## src/rtl/dbrf_pkg.sv

```systemverilog
`default_nettype none
// ============================================================================
//  Module      : dbrf_pkg
//  Description : Shared types for the double-buffered reorder FIFO. Holds the
//                one-hot write-side state encoding and its bit indices.
//  Revision    : 1.0 - initial release
// ============================================================================
package dbrf_pkg;

    // One-hot write-side states; bit indices below address them directly
    typedef enum logic [2:0] {
        WR0    = 3'b001,
        WR1    = 3'b010,
        WRWAIT = 3'b100
    } wr_state_t;

    localparam int WR0_BIT    = 0;
    localparam int WR1_BIT    = 1;
    localparam int WRWAIT_BIT = 2;

endpackage
`default_nettype wire

```

## src/rtl/wr_ctrl_if.sv

```systemverilog
`default_nettype none
// ============================================================================
//  Module      : wr_ctrl_if
//  Description : Bundle between the upstream writer/reader side (master) and
//                the write-side controller (slave).
//  Revision    : 1.0 - initial release
// ============================================================================
interface wr_ctrl_if #(
    parameter int DEPTH = 16
);
    localparam int AW = $clog2(DEPTH);

    logic          in_valid;
    logic [AW-1:0] in_tag;
    logic          in_ready;
    logic          mem0_we;
    logic          mem1_we;
    logic [AW-1:0] mem_waddr;
    logic          mem0_lock;
    logic          mem1_lock;
    logic          mem0_drained;
    logic          mem1_drained;
    logic          dup_err;

    modport master (
        output in_valid, in_tag, mem0_drained, mem1_drained,
        input  in_ready, mem0_we, mem1_we, mem_waddr,
               mem0_lock, mem1_lock, dup_err
    );

    modport slave (
        input  in_valid, in_tag, mem0_drained, mem1_drained,
        output in_ready, mem0_we, mem1_we, mem_waddr,
               mem0_lock, mem1_lock, dup_err
    );

endinterface
`default_nettype wire

```

## src/rtl/wr_bank_tracker.sv

```systemverilog
`default_nettype none
// ============================================================================
//  Module      : wr_bank_tracker
//  Description : Per-bank fill bitmap, lock flag, completion detect and
//                duplicate-tag detection. Duplicate suppression is enabled by
//                the WR_CTRL_DUP_CHECK_EN macro.
//  Revision    : 1.0 - initial release
// ============================================================================
module wr_bank_tracker
    import dbrf_pkg::*;
#(
    parameter int DEPTH = 16,
    localparam int AW   = $clog2(DEPTH)
) (
    input  logic          clk,
    input  logic          rst_n,
    input  logic          wr_en,     // accept while this bank is active
    input  logic [AW-1:0] tag,
    input  logic          drained,
    output logic          we,
    output logic          lock,
    output logic          complete,
    output logic          dup
);

    logic [DEPTH-1:0] bitmap;
    logic [DEPTH-1:0] mask;
    logic [DEPTH-1:0] next_map;
    logic             hit;
    logic             set;

    // Slot mask, post-accept bitmap and completion detect
    always_comb begin
        mask      = '0;
        mask[tag] = 1'b1;
        hit       = bitmap[tag];
        // A repeated tag never touches the bitmap, so it cannot fake completion
        set       = wr_en && !hit;
        next_map  = set ? (bitmap | mask) : bitmap;
        complete  = set && (&next_map);
`ifdef WR_CTRL_DUP_CHECK_EN
        we        = wr_en && !hit;
        dup       = wr_en && hit;
`else
        we        = wr_en;
        dup       = 1'b0;
`endif
    end

    // Bitmap and lock: completion locks and clears; a drain releases the lock
    always_ff @(posedge clk) begin
        if (!rst_n) begin
            bitmap <= '0;
            lock   <= 1'b0;
        end else begin
            if (complete) begin
                bitmap <= '0;
                lock   <= 1'b1;
            end else begin
                bitmap <= next_map;
                if (drained) begin
                    lock <= 1'b0;
                end
            end
        end
    end

endmodule
`default_nettype wire

```

## src/rtl/wr_ctrl.sv

```systemverilog
`default_nettype none
// ============================================================================
//  Module      : wr_ctrl
//  Description : Write-side controller of the double-buffered reorder FIFO.
//                Steers tagged entries into the active bank, locks a bank when
//                every slot is filled and alternates strictly between banks.
//                Optional macro: WR_CTRL_DUP_CHECK_EN (duplicate-tag drop and
//                dup_err reporting).
//  Revision    : 1.0 - initial release
// ============================================================================
module wr_ctrl
    import dbrf_pkg::*;
#(
    parameter int DEPTH = 16
) (
    input  logic       clk,
    input  logic       rst_n,
    wr_ctrl_if.slave   bus
);

    wr_state_t  state;
    logic       nxt_bank;
    logic       in_ready;
    logic       accept;
    logic [1:0] wr_en;
    logic [1:0] we;
    logic [1:0] lock;
    logic [1:0] complete;
    logic [1:0] dup;
    logic [1:0] drained;
    logic [1:0] free;
    logic       dup_err;

    // Handshake, per-bank write enables and bank availability
    always_comb begin
        in_ready = state[WR0_BIT] | state[WR1_BIT];
        accept   = bus.in_valid && in_ready;
        wr_en[0] = accept && state[WR0_BIT];
        wr_en[1] = accept && state[WR1_BIT];
        drained  = {bus.mem1_drained, bus.mem0_drained};
        // A drain pulse frees the bank in the very cycle it arrives
        free     = ~lock | drained;
    end

    for (genvar b = 0; b < 2; b++) begin : g_bank
        wr_bank_tracker #(
            .DEPTH    (DEPTH)
        ) u_tracker (
            .clk      (clk),
            .rst_n    (rst_n),
            .wr_en    (wr_en[b]),
            .tag      (bus.in_tag),
            .drained  (drained[b]),
            .we       (we[b]),
            .lock     (lock[b]),
            .complete (complete[b]),
            .dup      (dup[b])
        );
    end

    // Bank-select state machine; WRWAIT only ever resumes into nxt_bank
    always_ff @(posedge clk) begin
        if (!rst_n) begin
            state    <= WR0;
            nxt_bank <= 1'b0;
        end else begin
            unique case (state)
                WR0: begin
                    if (complete[0]) begin
                        nxt_bank <= 1'b1;
                        state    <= free[1] ? WR1 : WRWAIT;
                    end
                end
                WR1: begin
                    if (complete[1]) begin
                        nxt_bank <= 1'b0;
                        state    <= free[0] ? WR0 : WRWAIT;
                    end
                end
                WRWAIT: begin
                    if (!nxt_bank && free[0]) begin
                        state <= WR0;
                    end else if (nxt_bank && free[1]) begin
                        state <= WR1;
                    end
                end
                default: begin
                    state <= WR0;
                end
            endcase
        end
    end

    // Duplicate report, one cycle after the offending accept
    always_ff @(posedge clk) begin
        if (!rst_n) begin
            dup_err <= 1'b0;
        end else begin
            dup_err <= |dup;
        end
    end

    assign bus.in_ready  = in_ready;
    assign bus.mem0_we   = we[0];
    assign bus.mem1_we   = we[1];
    assign bus.mem_waddr = bus.in_tag;
    assign bus.mem0_lock = lock[0];
    assign bus.mem1_lock = lock[1];
    assign bus.dup_err   = dup_err;

endmodule
`default_nettype wire

```

## src/flat_wrapper.sv

```systemverilog
// flat-port wrapper written by rule: the top's interface ports become plain ports
module wr_ctrl_flat import dbrf_pkg::*;
#(
    parameter int DEPTH = 16
)
  (clk, rst_n, bus_in_valid, bus_in_tag, bus_mem0_drained, bus_mem1_drained, bus_in_ready, bus_mem0_we, bus_mem1_we, bus_mem_waddr, bus_mem0_lock, bus_mem1_lock, bus_dup_err);
  wr_ctrl_if #(.DEPTH(DEPTH)) bus_i ();
  input  logic clk;
  input  logic rst_n;
  input wire logic [$bits(bus_i.in_valid)-1:0] bus_in_valid;
  input wire logic [$bits(bus_i.in_tag)-1:0] bus_in_tag;
  input wire logic [$bits(bus_i.mem0_drained)-1:0] bus_mem0_drained;
  input wire logic [$bits(bus_i.mem1_drained)-1:0] bus_mem1_drained;
  output wire logic [$bits(bus_i.in_ready)-1:0] bus_in_ready;
  output wire logic [$bits(bus_i.mem0_we)-1:0] bus_mem0_we;
  output wire logic [$bits(bus_i.mem1_we)-1:0] bus_mem1_we;
  output wire logic [$bits(bus_i.mem_waddr)-1:0] bus_mem_waddr;
  output wire logic [$bits(bus_i.mem0_lock)-1:0] bus_mem0_lock;
  output wire logic [$bits(bus_i.mem1_lock)-1:0] bus_mem1_lock;
  output wire logic [$bits(bus_i.dup_err)-1:0] bus_dup_err;
  assign bus_i.in_valid = bus_in_valid;
  assign bus_i.in_tag = bus_in_tag;
  assign bus_i.mem0_drained = bus_mem0_drained;
  assign bus_i.mem1_drained = bus_mem1_drained;
  assign bus_in_ready = bus_i.in_ready;
  assign bus_mem0_we = bus_i.mem0_we;
  assign bus_mem1_we = bus_i.mem1_we;
  assign bus_mem_waddr = bus_i.mem_waddr;
  assign bus_mem0_lock = bus_i.mem0_lock;
  assign bus_mem1_lock = bus_i.mem1_lock;
  assign bus_dup_err = bus_i.dup_err;
  wr_ctrl #(.DEPTH(DEPTH)) u_core (.clk(clk), .rst_n(rst_n), .bus(bus_i));
endmodule
```

## config.mk

```make
export PLATFORM = asap7
export DESIGN_NAME = wr_ctrl_flat
export DESIGN_NICKNAME = d
export VERILOG_FILES = /design/src/rtl/dbrf_pkg.sv /design/src/rtl/wr_ctrl_if.sv /design/src/rtl/wr_bank_tracker.sv /design/src/rtl/wr_ctrl.sv /design/src/flat_wrapper.sv
export SDC_FILE = /design/constraint.sdc
export NUM_CORES = 1
export LEC_CHECK = 0
export ABC_CLOCK_PERIOD_IN_PS = 280
export BUFFER_PORTS_ARGS = -buffer_cell BUFx3_ASAP7_75t_R
export CAP_MARGIN = 10
export CORE_AREA = 0.8 0.8 10.3 10.5
export CORNER = BC
export DETAILED_ROUTE_END_ITERATION = 10
export DIE_AREA = 0 0 11.1 11.3
export GPL_TIMING_DRIVEN = 0
export HOLD_SLACK_MARGIN = 5.0
export PLACE_DENSITY = 0.7
export SLEW_MARGIN = 10
export SYNTH_ARGS = -nofsm -noshare
export SYNTH_HDL_FRONTEND = slang
export SYNTH_SLANG_ARGS = --single-unit
```

## constraint.sdc

```tcl
# times in ps, capacitances in fF
create_clock -name clk -period 280 [get_ports clk]
set_input_delay 28 -clock clk [delete_from_list [all_inputs] [get_ports clk]]
set_output_delay 28 -clock clk [all_outputs]
set_load 10 [all_outputs]
```

==> results of run 1 <==
==> per-stage QoR <==
stage | hold WS [ps] | setup WS, ps
6_report | 10.6 | 0.251
3_5_place_dp | 39.3 | -37.8
4_1_cts | 6.23 | 0.112
2_1_floorplan | 27.5 | -1.25
3_3_place_gp | 39.2 | -38.4
5_1_grt | 10.3 | -6.69
==> synth_stat cells, drive strengths merged <==
cell,n
AND3,17
OR5,6
AOI21,5
BUF,19
OR4,9
AO221,3
NAND2,26
AOI211,2
NOR2,17
TIELO,1
OR2,15
OA33,1
DFFHQN,38
AO21,8
OR3,17
OA31,3
INV,27
AND4,1
OA22,1
OA211,15
NOR3,7
OAI21,13
AND2,4
OA21,24
AO211,1
==> layout make-up <==
cell class                 instances  share of cell area
clock inverter                     2             0.00352
tap                               70              0.0493
buffer                            19              0.0546
tie                                1             0.00106
inverter                          27              0.0303
timing repair buffer              36              0.0789
multi-input combinational        195               0.503
clock buffer                       6              0.0116
sequential                        38               0.268
==> state kept, by name, summed over array words and instances, names as in the netlist <==
register,flops
u_core.g_bank.u_tracker.bitmap,32
u_core.state,3
u_core.g_bank.u_tracker.lock,2
u_core.nxt_bank,1
==> final timing paths <==
path	from	end	slack, ps
setup / recovery	u_core.state[1]$_SDFFE_PN0P_	u_core.g_bank[1].u_tracker.bitmap[14]$_SDFF_PP0_	0.3
hold / removal	rst_n	u_core.nxt_bank$_SDFFE_PN0P_	11
setup reg to reg	u_core.state[1]$_SDFFE_PN0P_	u_core.g_bank[1].u_tracker.bitmap[14]$_SDFF_PP0_	0.3
hold reg to reg	u_core.g_bank[1].u_tracker.bitmap[2]$_SDFF_PP0_	u_core.g_bank[1].u_tracker.bitmap[2]$_SDFF_PP0_	40
==> critical path, stage by stage, from the launching register on <==
cell and delay, ps:
DFFHQNx1_ASAP7_75t_R 46, INVx2_ASAP7_75t_R 13, NAND2x2_ASAP7_75t_R 8, AO221x1_ASAP7_75t_R 30, BUFx6f_ASAP7_75t_R 18, OR4x1_ASAP7_75t_R 29
OR4x1_ASAP7_75t_R 27, OR5x1_ASAP7_75t_R 37, OR2x2_ASAP7_75t_R 23, NAND2x2_ASAP7_75t_R 16, BUFx6f_ASAP7_75t_R 19, NOR2x2_ASAP7_75t_R 9
==> metal layers <==
metal | wire length [um] | global-route usage
M2 | 293 | 0.174
M5 | 13 | 0.0153
M3 | 360 | 0.147
M7 | 0 | 0
M4 | 73 | 0.0178
M6 | 0 | 0
==> logic make-up after synthesis <==
| group | Yosys count | share of synthesized area |
|---|---|---|
| AO/OA/AOI/OAI | 76 | 0.256 |
| AND/OR/NAND/NOR | 119 | 0.335 |
| buffers and inverters | 46 | 0.0909 |
| other | 1 | 0.00125 |
| flip-flops | 38 | 0.317 |
==> where the power goes <==
| group | switching [mW] | internal, mW |
|---|---|---|
| registers | 0.00264 | 0.208 |
| logic | 0.0535 | 0.0401 |
| clock network | 0.0753 | 0.0368 |
==> what timing repair did <==
action,4_1_cts,5_1_grt
pin swaps,2,10
setup buffers,6,9
hold buffers,1,1
cloned,0,3
endpoints found under the hold margin,1,1
resized for setup,3,9
setup endpoints to repair,37,34
==> flow_summary_export.csv, run 1 <==
group,metric,value,unit
place,place_hpwl,536,um
floorplan,boundaryPins,19,
place,place_inst,366,
drt,drt-wirelength-per-cell,1.88,um
global_routing,maximum_number_of_pins_on_one_net_before_global_route_repair,13,
sta,finalCriticalPeriod,280,ps
setup_path,critPathMaxFanout,6,
min_path,hold-path-cell-count,3,
floorplan,initial_utilization,0.392,
sta,max_slew_margin,0.727,
clocking,tritoncts,"built",
sta,grt_setup_unrepaired,"true",
clocking,worst_setup_hold_path_clk_slew,28,ps
setup_path,start_kind,"register",
drt,drt.antenna.violating_nets,0,
layout,fin_nets,332,
floorplan,die_x,11.1,um
clocking,cts-htree-levels,2,
yosys,postSynthRegisterBits,38,
setup_path,critPathKind,"register to register",
sta,report.final.hold_viol_count,0,
drt,dr.first_iter.drc_count,59,
clocking,number_of_sinks_driven_by_the_clock_tree,38,
floorplan,rows,35,
pwr,ir_worst_vdd,2.46,mV
clocking,clkLatencyLatePin,41,ps
clocking,cts-buffers-inserted,5,
pwr,leakage,28.2,nW
drt,tritonroute_pass_1_iters,3,
place,routabilityCongestion,0.576,
yosys,ys_seq_area_frac,0.317,
layout,antenna_cells_inserted,0,
floorplan,floorplan.die.height,11.3,um
global_routing,grt_overflow,0,
layout,area_growth,18.3,%
layout,nFillCells,452,
floorplan,die_area,125,um2
min_path,worst_hold_path_type,"input port to register",
drt,via_per_inst,7.08,
global_routing,number_of_global_route_vias_before_repair,2446,
sta,max_freq,3570,MHz
yosys,netlist_area,35.0,um2
drt,wl_final,740,um
layout,instances_no_fill,394,
sta,max_slew.worst_pin.slew,87.3,ps
yosys,number_of_distinct_library_cells_after_synthesis,32,
yosys,synth-warning-count,1,
yosys,ys_top_cells_by_area,"DFFHQNx1_ASAP7_75t_R 32%, OA21x2_ASAP7_75t_R 7.0%, NAND2x1_ASAP7_75t_R 6.3%",
sta,clock-skew-final,3.56,ps
layout,final_core_utilization,0.464,
yosys,syn-mean-instance-area,0.125,um2
pwr,power-per-cell-area,10100,nW/um2
clocking,clockRootBuffer,"BUFx2_ASAP7_75t_R",
drt,drc,0,
drt,vias,2791,
yosys,post-synth-top-area-fraction,0.317,
clocking,clock_path_buffers,2,
layout,seqCellArea,11.1,um2
run_status,outcome,"finished clean",
sta,timing.final.crit_share,0.999,
setup_path,cp.required,321,ps
floorplan,floorplan_core_area,89.3,um2
place,port-buffer-count,16,
sta,number_of_setup_violations_in_the_final_report,0,
layout,mostFrequentLayoutCells,"38 x DFFHQNx1_ASAP7_75t_R, 30 x BUFx3_ASAP7_75t_R, 24 x NAND2x1_ASAP7_75t_R, 24 x OA21x2_ASAP7_75t_R, 23 x INVx1_ASAP7_75t_R",
layout,mostFrequentLayoutCell,"DFFHQNx1_ASAP7_75t_R",
job,cap_violations,0,
sta,setup_total_neg_slack,0,ps
setup_path,cp-end-kind,"register",
layout,final_cell_area,41.4,um2
setup_path,arrival,321,ps
sta,finalMaxSlewViolations,0,
place,placement.cell_area,38.5,um2
global_routing,global_route_wire_length_before_repair,1170,um
pwr,finalPower,0.417,mW
yosys,syn_nets,289,
layout,multi_input_gate_area,20.8,um2
setup_path,worst-r2r-cell-count,11,
layout,fraction_of_final_layout_cells_sized_beyond_drive_strength_1,0.441,
yosys,netlist_instances,280,
yosys,synth.largest_area_cell,"DFFHQNx1_ASAP7_75t_R",
global_routing,grt_use_total,0.0730,
Note: power is estimated with default switching activity, not from simulation.
==> run 2, diff against run 1 <==
--- a/config.mk
+++ b/config.mk
@@ -14,7 +14,6 @@
 export DIE_AREA = 0 0 11.1 11.3
 export GPL_TIMING_DRIVEN = 0
 export HOLD_SLACK_MARGIN = 5.0
-export PLACE_DENSITY = 0.7
 export SLEW_MARGIN = 10
 export SYNTH_ARGS = -nofsm -noshare
 export SYNTH_HDL_FRONTEND = slang
==> constraint.sdc (replaced) <==
# times in ps, capacitances in fF
create_clock -name clk -period 280 [get_ports clk]
set_input_delay 28 -clock clk [delete_from_list [all_inputs] [get_ports clk]]
set_output_delay 28 -clock clk [all_outputs]
set_load 1 [all_outputs]
==> run 2 against run 1 <==
Against the previous run:
- power increased by 4.9%
- utilization about the same
- cell count decreased by 0.76%
- non-clock buffer count decreased by 2
==> flow_summary_export.csv, run 2 (synthesis results as in run 1) <==
group,metric,value,unit
run_status,outcome,"finished clean",
setup_path,cp-end-kind,"register",
drt,via_per_inst,6.73,
place,routabilityCongestion,0.557,
setup_path,arrival,318,ps
sta,timing.final.crit_share,0.999,
place,place_ws,-42.2,ps
clocking,clockRootBuffer,"BUFx2_ASAP7_75t_R",
sta,grt_setup_unrepaired,"true",
place,placement.cell_area,38.5,um2
floorplan,floorplan_core_area,89.3,um2
sta,max_slew.worst_pin.slew,89.1,ps
layout,largestRegisters,"u_core.g_bank.u_tracker.bitmap x32, u_core.state x3, u_core.g_bank.u_tracker.lock x2",
clocking,worst_setup_hold_path_clk_slew,26,ps
floorplan,initial_utilization,0.392,
global_routing,maximum_number_of_pins_on_one_net_before_global_route_repair,12,
setup_path,timing.critical_path.cells,"OR2x2, OAI21x1, AO221x1, BUFx6f, OR4x1, OR4x1, OR5x1, OR2x2, NAND2x2, BUFx12f, AOI21x1",
layout,largest_reg_flops,32,
clocking,tritoncts,"built",
sta,max_freq,3580,MHz
setup_path,critPathMaxFanout,10,
setup_path,cp.required,318,ps
sta,number_of_setup_violations_in_the_final_report,0,
global_routing,global_route_wire_length_before_repair,1180,um
layout,antenna_cells_inserted,0,
place,place_hpwl,545,um
global_routing,grt_overflow,0,
layout,instances_no_fill,391,
layout,fin_nets,330,
sta,finalCriticalPeriod,280,ps
sta,setup_total_neg_slack,0,ps
pwr,ir_worst_vdd,2.87,mV
clocking,cts-buffers-inserted,5,
setup_path,crit_start,"u_core.g_bank[1].u_tracker.bitmap[6]$_SDFF_PP0_",
setup_path,critPathKind,"register to register",
floorplan,die_x,11.1,um
drt,drt-wirelength-per-cell,1.88,um
sta,clock-skew-final,3.60,ps
drt,drt.antenna.violating_nets,0,
sta,report.final.hold_viol_count,0,
clocking,number_of_sinks_driven_by_the_clock_tree,38,
clocking,cts-htree-levels,2,
layout,final_cell_area,41.4,um2
layout,area_growth,18.3,%
floorplan,rows,35,
setup_path,rr_startpoint,"u_core.g_bank[1].u_tracker.bitmap[6]$_SDFF_PP0_",
drt,drc,0,
place,port-buffer-count,16,
sta,max_slew_margin,0.722,
clocking,clkLatencyLatePin,40,ps
global_routing,number_of_global_route_vias_before_repair,2413,
drt,dr.first_iter.drc_count,89,
global_routing,grt_use_total,0.0747,
drt,wl_final,737,um
pwr,power-per-cell-area,10600,nW/um2
floorplan,boundaryPins,19,
floorplan,die_area,125,um2
sta,fin_worst_hold_slack,11.4,ps
min_path,worst_hold_path_type,"input port to register",
clocking,clock_path_buffers,2,
sta,finalWorstSetupSlack,0.382,ps
drt,tritonroute_pass_1_iters,3,
setup_path,timing.critical_path.slowest_stage_cell,"DFFHQNx1_ASAP7_75t_R",
layout,mostFrequentLayoutCell,"DFFHQNx1_ASAP7_75t_R",
layout,fraction_of_final_layout_cells_sized_beyond_drive_strength_1,0.430,
floorplan,floorplan.die.height,11.3,um
sta,finalMaxSlewViolations,0,
place,place_inst,366,
pwr,leakage,28.1,nW
job,cap_violations,0,
layout,regMostFlops,"u_core.g_bank.u_tracker.bitmap",
setup_path,cp_slowest_stage_delay,43,ps
drt,vias,2633,
min_path,min-delay-start,"rst_n",
setup_path,start_kind,"register",
layout,mostFrequentLayoutCells,"38 x DFFHQNx1_ASAP7_75t_R, 29 x BUFx3_ASAP7_75t_R, 24 x NAND2x1_ASAP7_75t_R, 24 x OA21x2_ASAP7_75t_R, 23 x INVx1_ASAP7_75t_R",
-- run 2: layer usage --
metal,wire (um),vias up,GRT usage
M4,46,12,0.0174
M7,0,-,0
M3,361,111,0.150
M6,0,0,0
M5,10,0,0.0177
M2,318,1452,0.177
M1,-,1058,-
-- run 2: cell type report --
cell class / instances / area, um2
clock buffer: 7 / 0.831
tap: 70 / 2.04
multi-input combinational: 195 / 20.7
inverter: 27 / 1.25
sequential: 38 / 11.1
buffer: 19 / 2.26
timing repair buffer: 34 / 3.11
fill: 463 / 47.9
tie: 1 / 0.0437
-- run 2: worst max-delay path, delay by kind of cell, from the launching register on --
family          cells  cell delay (ps)
simple gates        6              152
compound gates      3               40
buf+inv             2               35
flops               1               43
-- run 2: power breakdown --
group          leakage [nW]  switching [mW]  internal (mW)
clock network         0.674          0.0688         0.0724
registers              6.23         0.00287          0.208
logic                  21.2          0.0448         0.0400
-- run 2: worst paths after layout --
kind	to	slack (ps)	cells after the start
worst max register to register	u_core.g_bank[1].u_tracker.bitmap[13]$_SDFF_PP0_	0.4	11
worst max-delay path	u_core.g_bank[1].u_tracker.bitmap[13]$_SDFF_PP0_	0.4	11
worst min register to register	u_core.g_bank[1].u_tracker.bitmap[2]$_SDFF_PP0_	41	1
worst min-delay path	u_core.nxt_bank$_SDFFE_PN0P_	11	3
-- run 2: what timing repair did --
item / CTS / global route
endpoints found under the setup margin: 37 / 36
resized for setup: 4 / 6
gates cloned: 0 / 2
endpoints found under the hold margin: 1 / 1
setup buffers: 7 / 7
hold buffers: 1 / 1
pin swaps: 3 / 16
-- run 2: through the flow --
| step | util | power (mW) |
|---|---|---|
| 2_1_floorplan | - | 0.280 |
| 6_report | 0.463 | 0.437 |
| 4_1_cts | 0.451 | 0.433 |
| 5_1_grt | 0.463 | 0.450 |
| 3_3_place_gp | 0.432 | 0.295 |
| 3_5_place_dp | 0.432 | 0.295 |
==> run 3, diff against run 2 <==
--- a/config.mk
+++ b/config.mk
@@ -8,13 +8,15 @@
 export ABC_CLOCK_PERIOD_IN_PS = 280
 export BUFFER_PORTS_ARGS = -buffer_cell BUFx3_ASAP7_75t_R
 export CAP_MARGIN = 10
-export CORE_AREA = 0.8 0.8 10.3 10.5
+export CORE_AREA = 0.8 0.8 10.9 11.1
 export CORNER = BC
 export DETAILED_ROUTE_END_ITERATION = 10
-export DIE_AREA = 0 0 11.1 11.3
+export DIE_AREA = 0 0 11.7 11.9
 export GPL_TIMING_DRIVEN = 0
 export HOLD_SLACK_MARGIN = 5.0
 export SLEW_MARGIN = 10
 export SYNTH_ARGS = -nofsm -noshare
 export SYNTH_HDL_FRONTEND = slang
+export SYNTH_HIERARCHICAL = 1
+export SYNTH_MINIMUM_KEEP_SIZE = 0
 export SYNTH_SLANG_ARGS = --single-unit
==> run 3 against run 2 <==
Against the previous run:
- highest routed layer unchanged
- worst setup slack worse by 1.3 ps
- the flow now finishes with violations (negative setup slack)
- largest power group is now combinational logic
- combinational power increased to 3.0 times the previous value
- power increased by 39%
- clock power down 17%
- count of clock-buffer cells in the layout up 1
- global-route usage down 0.53 points
- clock skew down 0.23 ps
==> flow_summary_export.csv, run 3 <==
group,metric,value,unit
run_status,outcome,"finished with violations",
run_status,violations,"negative setup slack",
global_routing,maximum_number_of_pins_on_one_net_before_global_route_repair,12,
clocking,tritoncts,"built",
drt,topRoutingLayerUsed,"M5",
layout,mostFrequentLayoutCells,"38 x DFFHQNx1_ASAP7_75t_R, 36 x BUFx3_ASAP7_75t_R, 27 x INVx1_ASAP7_75t_R, 25 x AND3x1_ASAP7_75t_R, 24 x OAI21x1_ASAP7_75t_R",
sta,number_of_setup_violations_in_the_final_report,1,
sta,timing.final.crit_share,1.00,
sta,max_slew.worst_pin.slew,46.9,ps
sta,finalMaxSlewViolations,0,
place,place_hpwl,555,um
setup_path,rr_startpoint,"u_core/state[1]$_SDFFE_PN0P_",
job,cap_violations,0,
clocking,cts-htree-levels,2,
yosys,ys_top_cells_by_area,"DFFHQNx1_ASAP7_75t_R 28%, OAI21x1_ASAP7_75t_R 7.0%, AND3x1_ASAP7_75t_R 5.5%",
drt,wl_final,743,um
yosys,synth-warning-count,35,
floorplan,boundaryPins,19,
sta,finalCriticalPeriod,281,ps
setup_path,cp-end-kind,"register",
drt,routed-wl-m3,387,um
floorplan,floorplan.die.height,11.9,um
setup_path,start_kind,"register",
drt,route.layer.m2.wl,300,um
layout,antenna_cells_inserted,0,
sta,max_slew_margin,0.853,
setup_path,reg2reg_slack,-0.9,ps
layout,fin_nets,370,
floorplan,die_x,11.7,um
min_path,hold_end,"u_core/g_bank[0].u_tracker/bitmap[11]$_SDFF_PP0_",
drt,drc,0,
pwr,leakage,31.9,nW
yosys,dominantRegCellSynth,"DFFHQNx1_ASAP7_75t_R",
floorplan,rows,38,
setup_path,arrival,323,ps
layout,fraction_of_final_layout_cells_sized_beyond_drive_strength_1,0.445,
setup_path,critPathMaxFanout,3,
yosys,syn-mean-instance-area,0.127,um2
sta,clock-skew-final,3.36,ps
layout,largest_reg_flops,32,
drt,drt.antenna.violating_nets,0,
min_path,hold-path-cell-count,3,
sta,report.final.hold_viol_count,0,
yosys,synth.top_cells.by_count,"39 x DFFHQNx1_ASAP7_75t_R, 29 x INVx1_ASAP7_75t_R, 25 x AND3x1_ASAP7_75t_R, 24 x OAI21x1_ASAP7_75t_R, 19 x NAND2x1_ASAP7_75t_R",
layout,largestRegisters,"u_core/g_bank.u_tracker/bitmap x32, u_core/state x3, u_core/g_bank.u_tracker/lock x2",
place,place_ws,-29.1,ps
yosys,postSynthRegisterBits,39,
min_path,worst_hold_path_type,"input port to register",
yosys,netlist_area,40.0,um2
setup_path,timing.rr.end,"u_core/state[1]$_SDFFE_PN0P_",
clocking,cts-buffers-inserted,5,
setup_path,worst-r2r-cell-count,13,
global_routing,global_route_wire_length_before_repair,1240,um
yosys,synth.largest_area_cell,"DFFHQNx1_ASAP7_75t_R",
sta,max_freq,3560,MHz
drt,dr.first_iter.drc_count,125,
place,place_inst,407,
yosys,synthMostInstantiatedCell,"DFFHQNx1_ASAP7_75t_R",
drt,vias,2837,
drt,routed_length_on_m4,34,um
yosys,post-synth-top-area-fraction,0.285,
yosys,syn_nets,324,
global_routing,grt_overflow,0,
clocking,clock_path_buffers,2,
clocking,clkLatencyLatePin,40,ps
floorplan,floorplan_core_area,103,um2
layout,area_growth,17.4,%
layout,mostFrequentLayoutCell,"DFFHQNx1_ASAP7_75t_R",
global_routing,number_of_global_route_vias_before_repair,2676,
yosys,asyncSetResetFlopFracSynth,0,
clocking,clockRootBuffer,"BUFx2_ASAP7_75t_R",
layout,final_core_utilization,0.455,
yosys,ys_seq_area_frac,0.285,
pwr,ir_worst_vdd,4.67,mV
min_path,min-delay-start,"bus_in_tag[2]",
place,routabilityCongestion,0.525,
global_routing,grt_use_total,0.0694,
yosys,number_of_distinct_library_cells_after_synthesis,37,
clocking,worst_setup_hold_path_clk_slew,27,ps
floorplan,initial_utilization,0.388,
setup_path,critPathKind,"register to register",
pwr,power-per-cell-area,12900,nW/um2
setup_path,crit_start,"u_core/state[1]$_SDFFE_PN0P_",
place,port-buffer-count,16,
yosys,netlist_instances,315,
sta,finalWorstSetupSlack,-0.904,ps
setup_path,cp.required,322,ps
clocking,number_of_sinks_driven_by_the_clock_tree,39,
drt,via_per_inst,6.48,
drt,tritonroute_pass_1_iters,3,
layout,regMostFlops,"u_core/g_bank.u_tracker/bitmap",
layout,instances_no_fill,438,
sta,grt_setup_unrepaired,"true",
drt,drt-wirelength-per-cell,1.70,um
floorplan,die_area,139,um2
==> run 3: changes by cell type after synthesis, moves of 6 or more <==
cell,change
NAND2x1_ASAP7_75t_R,-6
OAI21x1_ASAP7_75t_R,+11
NOR3x1_ASAP7_75t_R,-7
AND3x1_ASAP7_75t_R,+8
OR5x1_ASAP7_75t_R,-6
NOR2x2_ASAP7_75t_R,+6
OA21x2_ASAP7_75t_R,-10
AO21x1_ASAP7_75t_R,+7
==> run 3: cell type report <==
| type | instances | area [um2] |
|---|---|---|
| Tap cell | 76 | 2.22 |
| Inverter | 37 | 1.98 |
| Clock buffer | 8 | 0.671 |
| Sequential cell | 39 | 11.4 |
| Multi-Input combinational cell | 212 | 23.5 |
| Tie cell | 2 | 0.0875 |
| Timing Repair Buffer | 39 | 3.48 |
| Fill cell | 563 | 56.1 |
| Buffer | 25 | 3.59 |
==> run 3: stage by stage <==
step	instance area (um2)	TNS, ps	hold slack, ps	total power, mW
floorplan	40.5	-6.77	27.5	0.434
global placement	44.1	-81.3	36.3	0.464
detailed placement	44.1	-82.6	36.6	0.464
CTS	46.6	-3.31	5.52	0.609
global route	46.9	-14.9	5.22	0.628
finish	46.9	-0.904	7.88	0.606
==> run 3: layer usage <==
metal	vias to the layer above	global-route usage
M1	1174	-
M2	1532	0.152
M3	107	0.147
M4	24	0.0165
M5	0	0.0206
M6	0	0
M7	-	0
==> run 3: cells by family (layout without fill, tap and decap cells) <==
logic type	after synthesis	after routing	synth area share
AO/OA/AOI/OAI	85	85	0.238
buffers and inverters	62	109	0.138
flip-flops	39	39	0.285
other	2	2	0.00219
AND/OR/NAND/NOR	127	127	0.337
==> run 3: how the worst max path moves through the flow <==
stage | cells past startpoint | to
final | 13 | u_core/state[1]$_SDFFE_PN0P_
after global routing | 13 | u_core/state[1]$_SDFFE_PN0P_
after CTS | 13 | u_core/state[1]$_SDFFE_PN0P_
after detailed placement | 13 | u_core/state[1]$_SDFFE_PN0P_
after global placement | 13 | u_core/state[1]$_SDFFE_PN0P_
after floorplan | 13 | u_core/state[1]$_SDFFE_PN0P_
==> run 3: report_power, final <==
group	internal, mW	switching [mW]
Clock	0.0458	0.0715
Combinational	0.131	0.125
Sequential	0.225	0.00694
==> run 3: worst max-delay path, stage by stage (launching register included) <==
cell and delay, ps:
DFFHQNx1_ASAP7_75t_R 41, BUFx6f_ASAP7_75t_R 16, INVx4_ASAP7_75t_R 5, AND2x4_ASAP7_75t_R 14
INVx3_ASAP7_75t_R 5, OR3x2_ASAP7_75t_R 27, OAI21x1_ASAP7_75t_R 12, AND5x1_ASAP7_75t_R 33
AND5x2_ASAP7_75t_R 26, AND5x2_ASAP7_75t_R 29, OR3x1_ASAP7_75t_R 18, AOI21x1_ASAP7_75t_R 11
AO21x2_ASAP7_75t_R 21, OA211x2_ASAP7_75t_R 22
==> run 3: what timing repair did <==
| action | in CTS | in global routing |
|---|---|---|
| endpoints found under the setup margin | 4 | 3 |
| hold buffers | 3 | 0 |
| setup buffers | 17 | 3 |
| pin swaps | 16 | 7 |
| gates resized for setup | 4 | 0 |
| endpoints found under the hold margin | 3 | 0 |
| gates cloned | 0 | 0 |
